[src/rtl/serial_add_ctrl.sv]
// Bit-serial add/subtract sequencer: one full-adder cell stepped LSB-first over
// WIDTH cycles, with valid/ready handshakes on both the operand and result side.

module serial_fa_cell (
    input  logic a,
    input  logic b,
    input  logic cin,
    output logic sum,
    output logic cout
);
    assign sum  = a ^ b ^ cin;
    assign cout = (a & b) | ((a ^ b) & cin);
endmodule

module serial_add_ctrl #(
    parameter int WIDTH = 8
) (
    input  logic             clk,
    input  logic             rst,
    input  logic             in_valid,
    output logic             in_ready,
    input  logic [WIDTH-1:0] in_a,
    input  logic [WIDTH-1:0] in_b,
    input  logic             in_sub,
    output logic             out_valid,
    input  logic             out_ready,
    output logic [WIDTH-1:0] out_sum,
    output logic             out_cout,
    output logic             out_ovf,
    output logic             busy
);
    localparam int CNT_W = $clog2(WIDTH);

    typedef enum logic [1:0] {IDLE, RUN, DONE} state_t;

    state_t             state_q, state_d;
    logic [WIDTH-1:0]   a_sr, b_sr, sum_sr;
    logic               carry;
    logic [CNT_W-1:0]   cnt;
    logic               fa_sum, fa_cout;
    logic               last_bit;
    logic [WIDTH-1:0]   sum_next;

    serial_fa_cell u_fa (
        .a    (a_sr[0]),
        .b    (b_sr[0]),
        .cin  (carry),
        .sum  (fa_sum),
        .cout (fa_cout)
    );

    assign last_bit  = (state_q == RUN) && (cnt == CNT_W'(WIDTH - 1));
    assign sum_next  = {fa_sum, sum_sr[WIDTH-1:1]};
    assign in_ready  = (state_q == IDLE);
    assign out_valid = (state_q == DONE);
    assign busy      = (state_q != IDLE);

    always_ff @(posedge clk or posedge rst) begin
        if (rst) state_q <= IDLE;
        else     state_q <= state_d;
    end

    always_comb begin
        state_d = state_q;
        case (state_q)
            IDLE:    if (in_valid)  state_d = RUN;
            RUN:     if (last_bit)  state_d = DONE;
            DONE:    if (out_ready) state_d = IDLE;
            default: state_d = IDLE;
        endcase
    end

    // Subtract is folded in at load time: B is inverted and the carry seeded with 1.
    always_ff @(posedge clk or posedge rst) begin
        if (rst) begin
            a_sr     <= '0;
            b_sr     <= '0;
            sum_sr   <= '0;
            carry    <= 1'b0;
            cnt      <= '0;
            out_sum  <= '0;
            out_cout <= 1'b0;
            out_ovf  <= 1'b0;
        end else if (state_q == IDLE && in_valid) begin
            a_sr  <= in_a;
            b_sr  <= in_sub ? ~in_b : in_b;
            carry <= in_sub;
            cnt   <= '0;
        end else if (state_q == RUN) begin
            sum_sr <= sum_next;
            a_sr   <= a_sr >> 1;
            b_sr   <= b_sr >> 1;
            carry  <= fa_cout;
            cnt    <= cnt + 1'b1;
            if (last_bit) begin
                out_sum  <= sum_next;
                out_cout <= fa_cout;
                // carry into the MSB differs from carry out => signed overflow
                out_ovf  <= carry ^ fa_cout;
            end
        end
    end
endmodule
[config.mk]
export PLATFORM = ihp-sg13g2
export DESIGN_NAME = serial_add_ctrl
export DESIGN_NICKNAME = d
export VERILOG_FILES = /design/src/rtl/serial_add_ctrl.sv
export SDC_FILE = /design/constraint.sdc
export NUM_CORES = 1
export LEC_CHECK = 0
export ABC_AREA = 1
export BUFFER_PORTS_ARGS = -buffer_cell sg13g2_buf_2
export CAP_MARGIN = 15
export CORE_MARGIN = 22
export CORE_UTILIZATION = 45
export DETAILED_ROUTE_END_ITERATION = 8
export HOLD_SLACK_MARGIN = 0.02
export PLACE_DENSITY = 0.65
export SYNTH_ARGS = -nofsm -noshare
export SYNTH_HDL_FRONTEND = slang
export SYNTH_SLANG_ARGS = --single-unit
[constraint.sdc]
create_clock -name clk -period 1.35 [get_ports clk]
set_input_delay 0.135 -clock clk [delete_from_list [all_inputs] [get_ports clk]]
set_output_delay 0.135 -clock clk [all_outputs]
set_load 0.05 [all_outputs]
==> After elaboration in Yosys (flattened, before gate mapping) <==
Cells that the tools add are included.
{ "totals": {"register_bits": 40} }
{ "classes": {"add_sub_neg": 1, "n_eq_ne": 6, "mux": 13, "bitwise_logic": 8, "reduce_logical": 8} }
{ "op_table": {"columns": ["operator", "count"], "rows": [
  ["two-way mux 8 bit", 5],
  ["inverter 8 bit", 1],
  ["two-way mux 2 bit", 3],
  ["two-way mux 3 bit", 2],
  ["case mux 2 bit (3 select lines)", 1],
  ["AND reduction 3 bit", 2],
  ["!= test 2 bit, second input constant", 2],
  ["nonzero test 2 bit", 2],
  ["adder 3 x 1 -> 3 bit, second input constant", 1],
  ["== test 3 bit, second input constant", 1],
  ["XOR 1 bit", 3],
  ["AND 1 bit", 2],
  ["== test 2 x 1 -> 1 bit, second input constant", 1],
  ["== test 2 bit, second input constant", 1],
  ["logical AND 1 bit", 2],
  ["zero test 2 bit", 1],
  ["two-way mux 1 bit", 2],
  ["!= test 2 x 1 -> 1 bit, second input constant", 1],
  ["AND reduction 2 bit", 1],
  ["inverter 1 bit", 1],
  ["OR 1 bit", 1]
]} }

==> Logic depth before layout (Yosys ltp) <==
Gate-level depths: netlist of run 1.
{ "logic_depth": {"ltp_word": 5, "depth_mapped": 8, "mapped_depth_nobuf": 6} }

==> Modules after synthesis <==
From an unflattened synthesis of run 1, not the netlist that was laid out.
{ "unflattened": {"cells_unflattened": 212, "area_unflattened_um2": 3454.6} }
{ "modules_own_cells": {"columns": ["mod", "n_inst", "cells_per_inst", "area_each_um2"], "rows": [
  ["serial_add_ctrl", 1, 201, 3365.7],
  ["serial_fa_cell", 1, 11, 88.9]
]} }

==> Worst setup path after synthesis of run 1 <==
No wires, ideal clock.
{ "synth_path": {"kind": "reg2out", "startpoint": "register state_q[0]", "endpoint": "output busy", "arrival_time_ns": 0.874, "required_time_ns": 1.215, "slack_ns": 0.341, "path_stages_with_launch": 3, "n_path_buf": 0, "cell_sequence": "dfrbpq_1 > nor2_1 > inv_1"} }
{ "synth_between": {"elab_chain_len": 1} }
{ "synth_lines": {"columns": ["element", "line", "source"], "rows": [
  ["start, declared", "36", "state_t state_q, state_d;"],
  ["start signal, assigned", "60", "else state_q <= state_d;"],
  ["nonzero test 2 bit", "56", "assign busy = (state_q != IDLE);"],
  ["end, declared", "30", "output logic busy"]
]} }
Every way passes these cells.

==> Worst setup path after layout of run 1 <==
{ "layout_path": {"startpoint": "register state_q[1]", "endpoint": "register b_sr[7]"} }
{ "layout_between": {"elab_chain_len": 3, "elab_cells_between_ends": 5} }
{ "layout_lines": {"columns": ["element", "line", "source"], "rows": [
  ["zero test 2 bit", "84", "end else if (state_q == IDLE && in_valid) begin"],
  ["logical AND 1 bit", "84", null],
  ["two-way mux 8 bit / nonzero test 2 bit (equally long branches)", null, null],
  ["end signal, assigned", "86", "b_sr <= in_sub ? ~in_b : in_b;"],
  ["end signal, assigned", "92", "b_sr <= b_sr >> 1;"],
  ["end, declared", "37", "logic [WIDTH-1:0] a_sr, b_sr, sum_sr;"]
]} }
Several ways; a longest one is shown, not always the timed one.
A chain may end at the register's enable or synchronous reset.

==> results of run 1 <==
==> path summary, 6_finish.rpt <==
path                       slack (ps)  cells past startpoint                   start                     end
max                               290                      8  state_q[1]$_DFFE_PP0P_     b_sr[7]$_DFFE_PP0P_
min                                90                      3                 in_a[7]     a_sr[7]$_DFFE_PP0P_
max reg2reg                       290                      8  state_q[1]$_DFFE_PP0P_     b_sr[7]$_DFFE_PP0P_
min reg2reg                       290                      2  out_sum[0]$_DFFE_PP0P_  out_sum[0]$_DFFE_PP0P_
max in group asynchronous         870                      3                     rst    out_cout$_DFFE_PP0P_
min in group asynchronous         350                      3                     rst   sum_sr[2]$_DFFE_PP0P_
==> synth_stat cells (all sizes together) <==
library cell	count	area [µm²]
a22oi	7	75.94
a21oi	1	9.072
o21ai	21	190.5
dfrbpq	39	1911
nand3	10	90.72
nor2	7	50.80
inv	20	116.1
buf	8	87.09
xor2	7	101.6
xnor2	1	14.52
nand2b	1	9.072
a21o	1	12.70
nor3	2	25.40
nand2	75	547.9
==> through the flow <==
stage	setup WS [ps]	power (mW)
floorplan	328.5	3.422
global placement	320.7	3.764
detailed placement	291.3	3.787
CTS	279.7	4.291
global route	159.4	4.504
finish	291.1	4.249
==> kinds of logic (layout without fill, tap and decap cells) <==
kind of cell	count (synthesis)	after routing	synth area share
AND/OR/NAND/NOR	95	95	0.2233
flip-flops	39	39	0.5893
AO/OA/AOI/OAI	30	30	0.08890
buffers and inverters	28	81	0.06268
XOR/XNOR	8	8	0.03582
==> area by class of cell <==
| class | count | area [µm²] |
|---|---|---|
| sequential | 39 | 1911 |
| fill | 417 | 3304 |
| multi-input combinational | 133 | 1129 |
| inverter | 20 | 116.1 |
| clock buffer | 9 | 130.6 |
| clock inverter | 1 | 5.443 |
| timing repair buffer | 51 | 430.0 |
==> worst reg2reg max path, stage delays in order, from the launching register on <==
cell      delay [ps]
dfrbpq_1         210
inv_2             40
nand2_2           60
inv_4             50
buf_1            130
nor2_1           120
buf_1            190
nand2_1           80
o21ai_1           50
==> power groups by stage <==
stage / registers, mW / logic [mW] / clock network (mW)
6_report: 2.47 / 1.28 / 0.496
5_1_grt: 2.51 / 1.44 / 0.551
4_1_cts: 2.47 / 1.31 / 0.512
3_5_place_dp: 2.49 / 1.30 / 0
3_3_place_gp: 2.48 / 1.28 / 0
2_1_floorplan: 2.66 / 0.763 / 0
==> state kept, by name, indices dropped and copies added, names as in the netlist <==
name and flops:
cnt 3, out_ovf 1, b_sr 8, carry 1
out_cout 1, a_sr 8, out_sum 8, sum_sr 7
state_q 2
==> per-layer routing <==
layer	track usage	up-vias	share of wire
Metal3	0.08110	8	0.47
Metal1	-	771	-
Metal2	0.1154	590	0.52
Metal4	0	0	0.0066
Metal5	0	-	0
==> flow_metrics.tcl, run 1 <==
set metrics [dict create \
    swShare 0.3018 \
    max_cap_violations 0 \
    taps 0 \
    vias 1369 \
    syn2layout_area_growth_pct 14.77 \
    first_pass_iters 4 \
    row_count 22 \
    hold_buffers 0 \
    start_util 0.4615 \
    cts.repair.resized 0 \
    min_period_ps 1059 \
    ir_drop_uv 9698 \
    die_x_um 128.9 \
    critPathKind "flip-flop to flip-flop" \
    cp_cell_sequence "inv_2 > nand2_2 > inv_4 > buf_1 > nor2_1 > buf_1 > nand2_1 > o21ai_1" \
    fin_area_mm2 0.003721 \
    place_inst 243 \
    cts_tree "done" \
    drt-metal2-wl_um 2785 \
    postCtsSetupBuffers 0 \
    start_kind "flip-flop" \
    final.setup.tns_ps 0 \
    drc 0 \
    skew_ps 3.029 \
    layout-drive-gt1-share 0.1818 \
    power.internal_mw 2.967 \
    worst_pin_slew_ps 238.3 \
    ant_nets 0 \
    coreArea_mm2 0.007025 \
    diodes 0 \
    syn_inst 200 \
    grt_pass1_vias 1476 \
    grt_pass1_wl_um 8532 \
    grt_max_degree 9 \
    critical-path-slowest-cell "dfrbpq_1" \
    clk_pin_slew_ps 40 \
    routedWlPerCell_um 21.08 \
    finalCritPeriodShare 0.7843 \
    cp_top_family "buffers and inverters" \
    utilization 0.5297 \
    final_common_cell "nand2_1" \
    yosys_warnings 1 \
    seq_area_frac_synth 0.5893 \
    rsz0062_at_grt "false" \
    p_seq_frac 0.581 \
    clockBufferDepth 2 \
    synth_area_per_cell_um2 16.21 \
    power_frac_comb 0.302 \
    cp.required_ps 1440 \
    ios 34 \
    p_leak_nw 221.3 \
    slew_headroom 0.9050 \
    timing.critical_path.mode_cell "buf_1" \
    grt_overflow 0 \
    finalWirelength_um 5332 \
    antenna_found_initial 0 \
    layout_common_cells "nand2_1 (74), dfrbpq_1 (39), buf_2 (33)" \
    clock_power_share 0.117 \
    timing_hold_violations_final 0 \
    die_h_um 128.9 \
    layoutNonFillerInstCount 253 \
    min_path_type "input port to flip-flop" \
    arrival_ps 1150 \
    outcome "finished, final reports clean" \
    clock_sinks 39 \
    cts_buffers 9 \
    netlist_area_mm2 0.003242 \
    whs_ps 94.75 \
    cp_max_fo 8 \
    wl_metal3_um 2512 \
    maxSlewViolCount 0 \
    p_per_area_mw_per_mm2 1142 \
    fin_nets 275 \
    dpl-instance-area_mm2 0.003585 \
    slowest_delay_ps 210 \
    cp-end-kind "flip-flop" \
    synth_seq_cells 39 \
    synthDistinctLibCells 21 \
    insertion_delay_ps 220 \
    dieArea_mm2 0.01661 \
    syn_nets 221 \
    track_usage 0.04809 \
    dr_wl_metal4_um 35 \
    place_hpwl_um 4122 \
    p_switching_mw 1.282 \
    gp_congestion 0.5066 \
    cts_root_buffer "buf_4" \
    drt-vias-per-instance 5.411 \
    cts.htree.levels 3 \
    io_buffers 33 \
    fanout_violations 0 \
    setup_viol 0 \
    fmax_mhz 944.4 \
    cp.buffers_inverters 4 \
    drt_iter0_markers 45 \
]
Power figures use the tool's default switching activity.
==> run 2: changes to the inputs <==
--- a/config.mk
+++ b/config.mk
@@ -12,7 +12,7 @@
 export CORE_UTILIZATION = 45
 export DETAILED_ROUTE_END_ITERATION = 8
 export HOLD_SLACK_MARGIN = 0.02
-export PLACE_DENSITY = 0.65
+export PLACE_DENSITY = 0.68
 export SYNTH_ARGS = -nofsm -noshare
 export SYNTH_HDL_FRONTEND = slang
 export SYNTH_SLANG_ARGS = --single-unit
==> constraint.sdc (replaced) <==
create_clock -name clk -period 0.93 [get_ports clk]
set_input_delay 0.093 -clock clk [delete_from_list [all_inputs] [get_ports clk]]
set_output_delay 0.093 -clock clk [all_outputs]
set_load 0.05 [all_outputs]
==> run 2 against run 1 <==
- power rose by 47%
- die area did not move
- clock skew rose by 2.3 ps
- critical path depth fell by 1
- routed wire length fell by 1.7%
- worst hold slack got worse by 40 ps
- utilization rose by 0.83 points
- fmax rose by 24%
- design area rose by 1.6%
- critical path type unchanged
- largest cell class unchanged
- largest power group unchanged
- highest routed layer unchanged
==> flow_metrics.tcl, run 2 (synthesis gave the netlist of run 1 again) <==
set metrics [dict create \
    io_buffers 33 \
    layout_common_cells "nand2_1 (74), buf_2 (38), dfrbpq_1 (36)" \
    cts.htree.levels 3 \
    critical-path-slowest-cell "dfrbpq_2" \
    dieArea_mm2 0.01661 \
    taps 0 \
    p_leak_nw 216.3 \
    final_common_cell "nand2_1" \
    regArea_mm2 0.001916 \
    min_path_type "input port to flip-flop" \
    clock_sinks 39 \
    drt-metal2-wl_um 2762 \
    cts_buffers 9 \
    drc 0 \
    cp_cell_sequence "inv_2 > nand2_2 > inv_4 > nor2_1 > buf_1 > nand2_1 > nand3_1" \
    arrival_ps 960 \
    first_pass_iters 4 \
    finalWirelength_um 5243 \
    holdPathEnd "a_sr[7]$_DFFE_PP0P_" \
    grt_max_degree 9 \
    top_usage_layer "Metal2" \
    fmax_mhz 1170 \
    setup_viol 0 \
    antenna_found_initial 0 \
    coreArea_mm2 0.007025 \
    fanout_violations 0 \
    r2r_start "state_q[1]$_DFFE_PP0P_" \
    cts_tree "done" \
    die_x_um 128.9 \
    routedWlPerCell_um 20.32 \
    worstRegToRegCells 7 \
    outcome "finished, final reports clean" \
    fin_nets 280 \
    place_inst 247 \
    clockBufferDepth 2 \
    start_util 0.4615 \
    grt_pass1_wl_um 8352 \
    rsz0062_at_grt "true" \
    maxSlewViolCount 0 \
    vias 1371 \
    layoutNonFillerInstCount 258 \
    ant_nets 0 \
    finalCritPeriodShare 0.9191 \
    cp_max_fo 7 \
    diodes 0 \
    clk_pin_slew_ps 40 \
    die_h_um 128.9 \
    utilization 0.5380 \
    wl_metal3_um 2435 \
    timing_hold_violations_final 0 \
    metal2_usage 0.1160 \
    cp.required_ps 1040 \
    grt.metal3_usage 0.07626 \
    layout-drive-gt1-share 0.2209 \
    worst_pin_slew_ps 229.3 \
    dr_wl_metal4_um 45 \
    cts_root_buffer "buf_4" \
    max_cap_violations 0 \
    gp_congestion 0.4920 \
    row_count 22 \
    start_kind "flip-flop" \
    worst_hold_path.num_cells 3 \
    cp-end-kind "flip-flop" \
    drt-vias-per-instance 5.314 \
    p_per_area_mw_per_mm2 1648 \
    syn2layout_area_growth_pct 16.56 \
    skew_ps 5.339 \
    slowest_delay_ps 210 \
    ios 34 \
    track_usage 0.04683 \
    grt_overflow 0 \
    place_hpwl_um 4035 \
    slew_headroom 0.9085 \
    grt_pass1_vias 1468 \
    ir_drop_uv 9669 \
    top_regs "a_sr (8), b_sr (8), out_sum (8)" \
    min_period_ps 854.8 \
    insertion_delay_ps 230 \
    drt_iter0_markers 48 \
    grtUsagemetal4 0 \
    critPathKind "flip-flop to flip-flop" \
    fillers 421 \
    hp-start "in_a[7]" \
    ff2ff_setup_slack_ps 80 \
    r2r_end "b_sr[3]$_DFFE_PP0P_" \
    multi_input_area_mm2 0.001132 \
]
## run 2: cell count changes in the layout (fill, tap and decap cells not counted), sizes merged
| cell | previous run | this run |
|---|---|---|
| buf | 60 | 65 |
## run 2: area by class of cell
cell class	instances	area share
flip-flops and latches	39	0.5070
repair buffers	56	0.1258
multi-input cells	133	0.2996
clock buffers	9	0.03457
clock inverters	1	0.001440
inverters	20	0.03168
## run 2: worst max path at each step
stage,start,cells past startpoint,slack [ps],end
2_1_floorplan,state_q[1]$_DFFE_PP0P_,4,60,state_q[1]$_DFFE_PP0P_
3_3_place_gp,cnt[0]$_DFFE_PP0P_,5,40,out_sum[3]$_DFFE_PP0P_
3_5_place_dp,cnt[0]$_DFFE_PP0P_,5,30,out_sum[3]$_DFFE_PP0P_
4_1_cts,cnt[0]$_DFFE_PP0P_,5,10,out_sum[3]$_DFFE_PP0P_
5_1_grt,state_q[1]$_DFFE_PP0P_,6,-7,out_sum[3]$_DFFE_PP0P_
6_report,state_q[1]$_DFFE_PP0P_,7,80,b_sr[3]$_DFFE_PP0P_
## run 2: critical path, delay by kind of cell, from the launching register on
kind / cells / cell delay [ps]
simple gates: 4 / 270
buf+inv: 3 / 250
flops: 1 / 210
## run 2: report_power, final
part           switching (mW)  internal (mW)
logic                    1.23          0.677
clock network           0.360          0.357
registers               0.271           3.33
## run 2: per-layer routing
metal,up-vias,part of all wire
Metal5,-,0
Metal1,780,-
Metal2,583,0.53
Metal3,8,0.46
Metal4,0,0.0086
## run 2: timing repair
action / 4_1_cts / 5_1_grt
hold buffers: 0 / 0
endpoints found under the setup margin: 0 / 30
resized for setup: 0 / 8
setup buffers: 0 / 1
hold endpoints to repair: 0 / 0
## run 2: metrics by stage
| stage | instance area (µm²) | setup slack [ps] | hold WS, ps | power, mW | TNS [ps] |
|---|---|---|---|---|---|
| 6_report | 3779 | 75.21 | 54.92 | 6.229 | 0 |
| 5_1_grt | 3779 | -7.116 | 36.99 | 6.600 | -11.22 |
| 4_1_cts | 3758 | 12.39 | 44.14 | 6.255 | 0 |
| 3_5_place_dp | 3622 | 27.98 | 280.0 | 5.526 | 0 |
| 3_3_place_gp | 3622 | 44.77 | 276.4 | 5.486 | 0 |
| 2_1_floorplan | 3248 | 62.60 | 203.3 | 4.971 | 0 |
==> run 3: changes to the inputs <==
--- a/config.mk
+++ b/config.mk
@@ -9,10 +9,10 @@
 export BUFFER_PORTS_ARGS = -buffer_cell sg13g2_buf_2
 export CAP_MARGIN = 15
 export CORE_MARGIN = 22
-export CORE_UTILIZATION = 45
+export CORE_UTILIZATION = 50
 export DETAILED_ROUTE_END_ITERATION = 8
 export HOLD_SLACK_MARGIN = 0.02
-export PLACE_DENSITY = 0.68
+export PLACE_DENSITY = 0.74
 export SYNTH_ARGS = -nofsm -noshare
 export SYNTH_HDL_FRONTEND = slang
 export SYNTH_SLANG_ARGS = --single-unit
==> constraint.sdc (replaced) <==
create_clock -name clk -period 0.93 [get_ports clk]
set_input_delay 0.186 -clock clk [delete_from_list [all_inputs] [get_ports clk]]
set_output_delay 0.186 -clock clk [all_outputs]
set_load 0.05 [all_outputs]
==> run 3 against run 2 <==
- setup slack got worse by 12 ps
- first-iteration DRC count increased to 2.5 times the previous value
- worst hold slack improved by 91 ps
- register-to-register slack about the same
- critical path type is now flip-flop to output port
- critical endpoint is now out_valid
- largest power group unchanged
==> flow_metrics.tcl, run 3 (synthesis gave the netlist of run 1 again) <==
set metrics [dict create \
    critPathKind "flip-flop to output port" \
    vias 1434 \
    io_buffers 33 \
    arrival_ps 680 \
    first_pass_iters 4 \
    routedWlPerCell_um 20.95 \
    finalCritPeriodShare 0.9325 \
    layout_common_cells "nand2_1 (74), buf_2 (39), dfrbpq_1 (36)" \
    antenna_found_initial 0 \
    p_leak_nw 180.4 \
    critical-path-slowest-cell "dfrbpq_2" \
    dp_slack_ps -17.44 \
    clockBufferDepth 2 \
    cp_max_fo 3 \
    diodes 0 \
    slew_headroom 0.9118 \
    cts_tree "done" \
    gp_congestion 0.4936 \
    fanout_violations 0 \
    ios 34 \
    drc 0 \
    crit_end "out_valid" \
    dieArea_mm2 0.01551 \
    grt.metal3_usage 0.08215 \
    cts_buffers 9 \
    ant_nets 0 \
    layout-drive-gt1-share 0.2432 \
    grt_pass1_vias 1531 \
    ir_drop_uv 16740 \
    p_per_area_mw_per_mm2 1640 \
    place_hpwl_um 4214 \
    cp-end-kind "output port" \
    coreArea_mm2 0.006363 \
    final_common_cell "nand2_1" \
    worstRegToRegCells 5 \
    insertion_delay_ps 220 \
    min_period_ps 867.2 \
    maxSlewViolCount 0 \
    start_kind "flip-flop" \
    die_h_um 124.5 \
    top_regs "a_sr (8), b_sr (8), out_sum (8)" \
    cp.required_ps 740 \
    top_usage_layer "Metal2" \
    fin_ws_ps 62.76 \
    grt_max_degree 9 \
    outcome "finished, final reports clean" \
    cts.htree.levels 3 \
    drt_iter0_markers 120 \
    row_count 21 \
    clk_pin_slew_ps 40 \
    grt_overflow 0 \
    ff2ff_setup_slack_ps 80 \
    timing_hold_violations_final 0 \
    grt_pass1_wl_um 8805 \
    taps 0 \
    fin_nets 281 \
    crit_start "state_q[1]$_DFFE_PP0P_" \
    fillers 335 \
    rsz0062_at_grt "false" \
    cp_cell_sequence "inv_4 > nor2_2 > buf_8" \
    skew_ps 6.038 \
    start_util 0.5096 \
    worst_pin_slew_ps 221.1 \
    max_cap_violations 0 \
    metal2_usage 0.1338 \
    grtUsagemetal4 0 \
    die_x_um 124.5 \
    fmax_mhz 1153 \
    syn2layout_area_growth_pct 18.30 \
    drt-vias-per-instance 5.537 \
    power_mw 6.292 \
    finalWirelength_um 5426 \
    slowest_delay_ps 220 \
    utilization 0.6028 \
    clock_sinks 39 \
    track_usage 0.05238 \
    min_path_type "input port to flip-flop" \
    r2r_end "out_ovf$_DFFE_PP0P_" \
    setup_viol 0 \
    r2r_start "cnt[1]$_DFFE_PP0P_" \
    cts_root_buffer "buf_4" \
]
==> run 3: where the power goes <==
part / internal, mW / switching (mW)
Clock: 0.357 / 0.363
Combinational: 0.718 / 1.25
Sequential: 3.33 / 0.272
==> run 3: worst min path at each step <==
stage / startpoint / end / slack (ps) / cells past startpoint
final: in_a[7] / a_sr[7]$_DFFE_PP0P_ / 150 / 3
after CTS: in_a[7] / a_sr[7]$_DFFE_PP0P_ / 140 / 3
after global placement: out_ovf$_DFFE_PP0P_ / out_ovf$_DFFE_PP0P_ / 280 / 2
after floorplan: b_sr[7]$_DFFE_PP0P_ / b_sr[7]$_DFFE_PP0P_ / 270 / 2
after detailed placement: out_ovf$_DFFE_PP0P_ / out_ovf$_DFFE_PP0P_ / 280 / 2
after global routing: in_a[7] / a_sr[7]$_DFFE_PP0P_ / 140 / 3
==> run 3: area by class of cell <==
| type | count | area (µm²) | share of cell area |
|---|---|---|---|
| clock inverters | 1 | 5.443 | 0.001419 |
| repair buffers | 57 | 522.5 | 0.1362 |
| clock buffers | 9 | 130.6 | 0.03406 |
| flip-flops and latches | 39 | 1916 | 0.4995 |
| inverters | 20 | 121.6 | 0.03169 |
| multi-input cells | 133 | 1139 | 0.2971 |
==> run 3: repair_timing <==
item,CTS,global route
pin swaps,0,1
setup endpoints to repair,17,31
endpoints found under the hold margin,0,0
hold buffers,0,0
setup buffers,0,1
resized for setup,5,12
==> run 3: worst max-delay path, delay by kind of cell (launching register included) <==
| family | cells | cell delay, ps |
|---|---|---|
| simple gates | 1 | 90 |
| flops | 1 | 220 |
| buf+inv | 2 | 140 |
==> run 3: per-layer routing <==
layer | vias up | wire, µm
Metal4 | 0 | 78
Metal2 | 627 | 2903
Metal5 | - | 0
Metal3 | 21 | 2445
Metal1 | 786 | -
==> run 3: through the flow <==
step | instance area [µm²] | cells | hold slack, ps | setup TNS [ps]
after floorplan | 3248 | 200 | 267.8 | 0
final | 3836 | 259 | 146.4 | 0
after CTS | 3794 | 258 | 135.4 | 0
after detailed placement | 3634 | 248 | 281.6 | -142.1
after global placement | 3634 | 248 | 277.1 | 0
after global routing | 3836 | 259 | 143.3 | 0
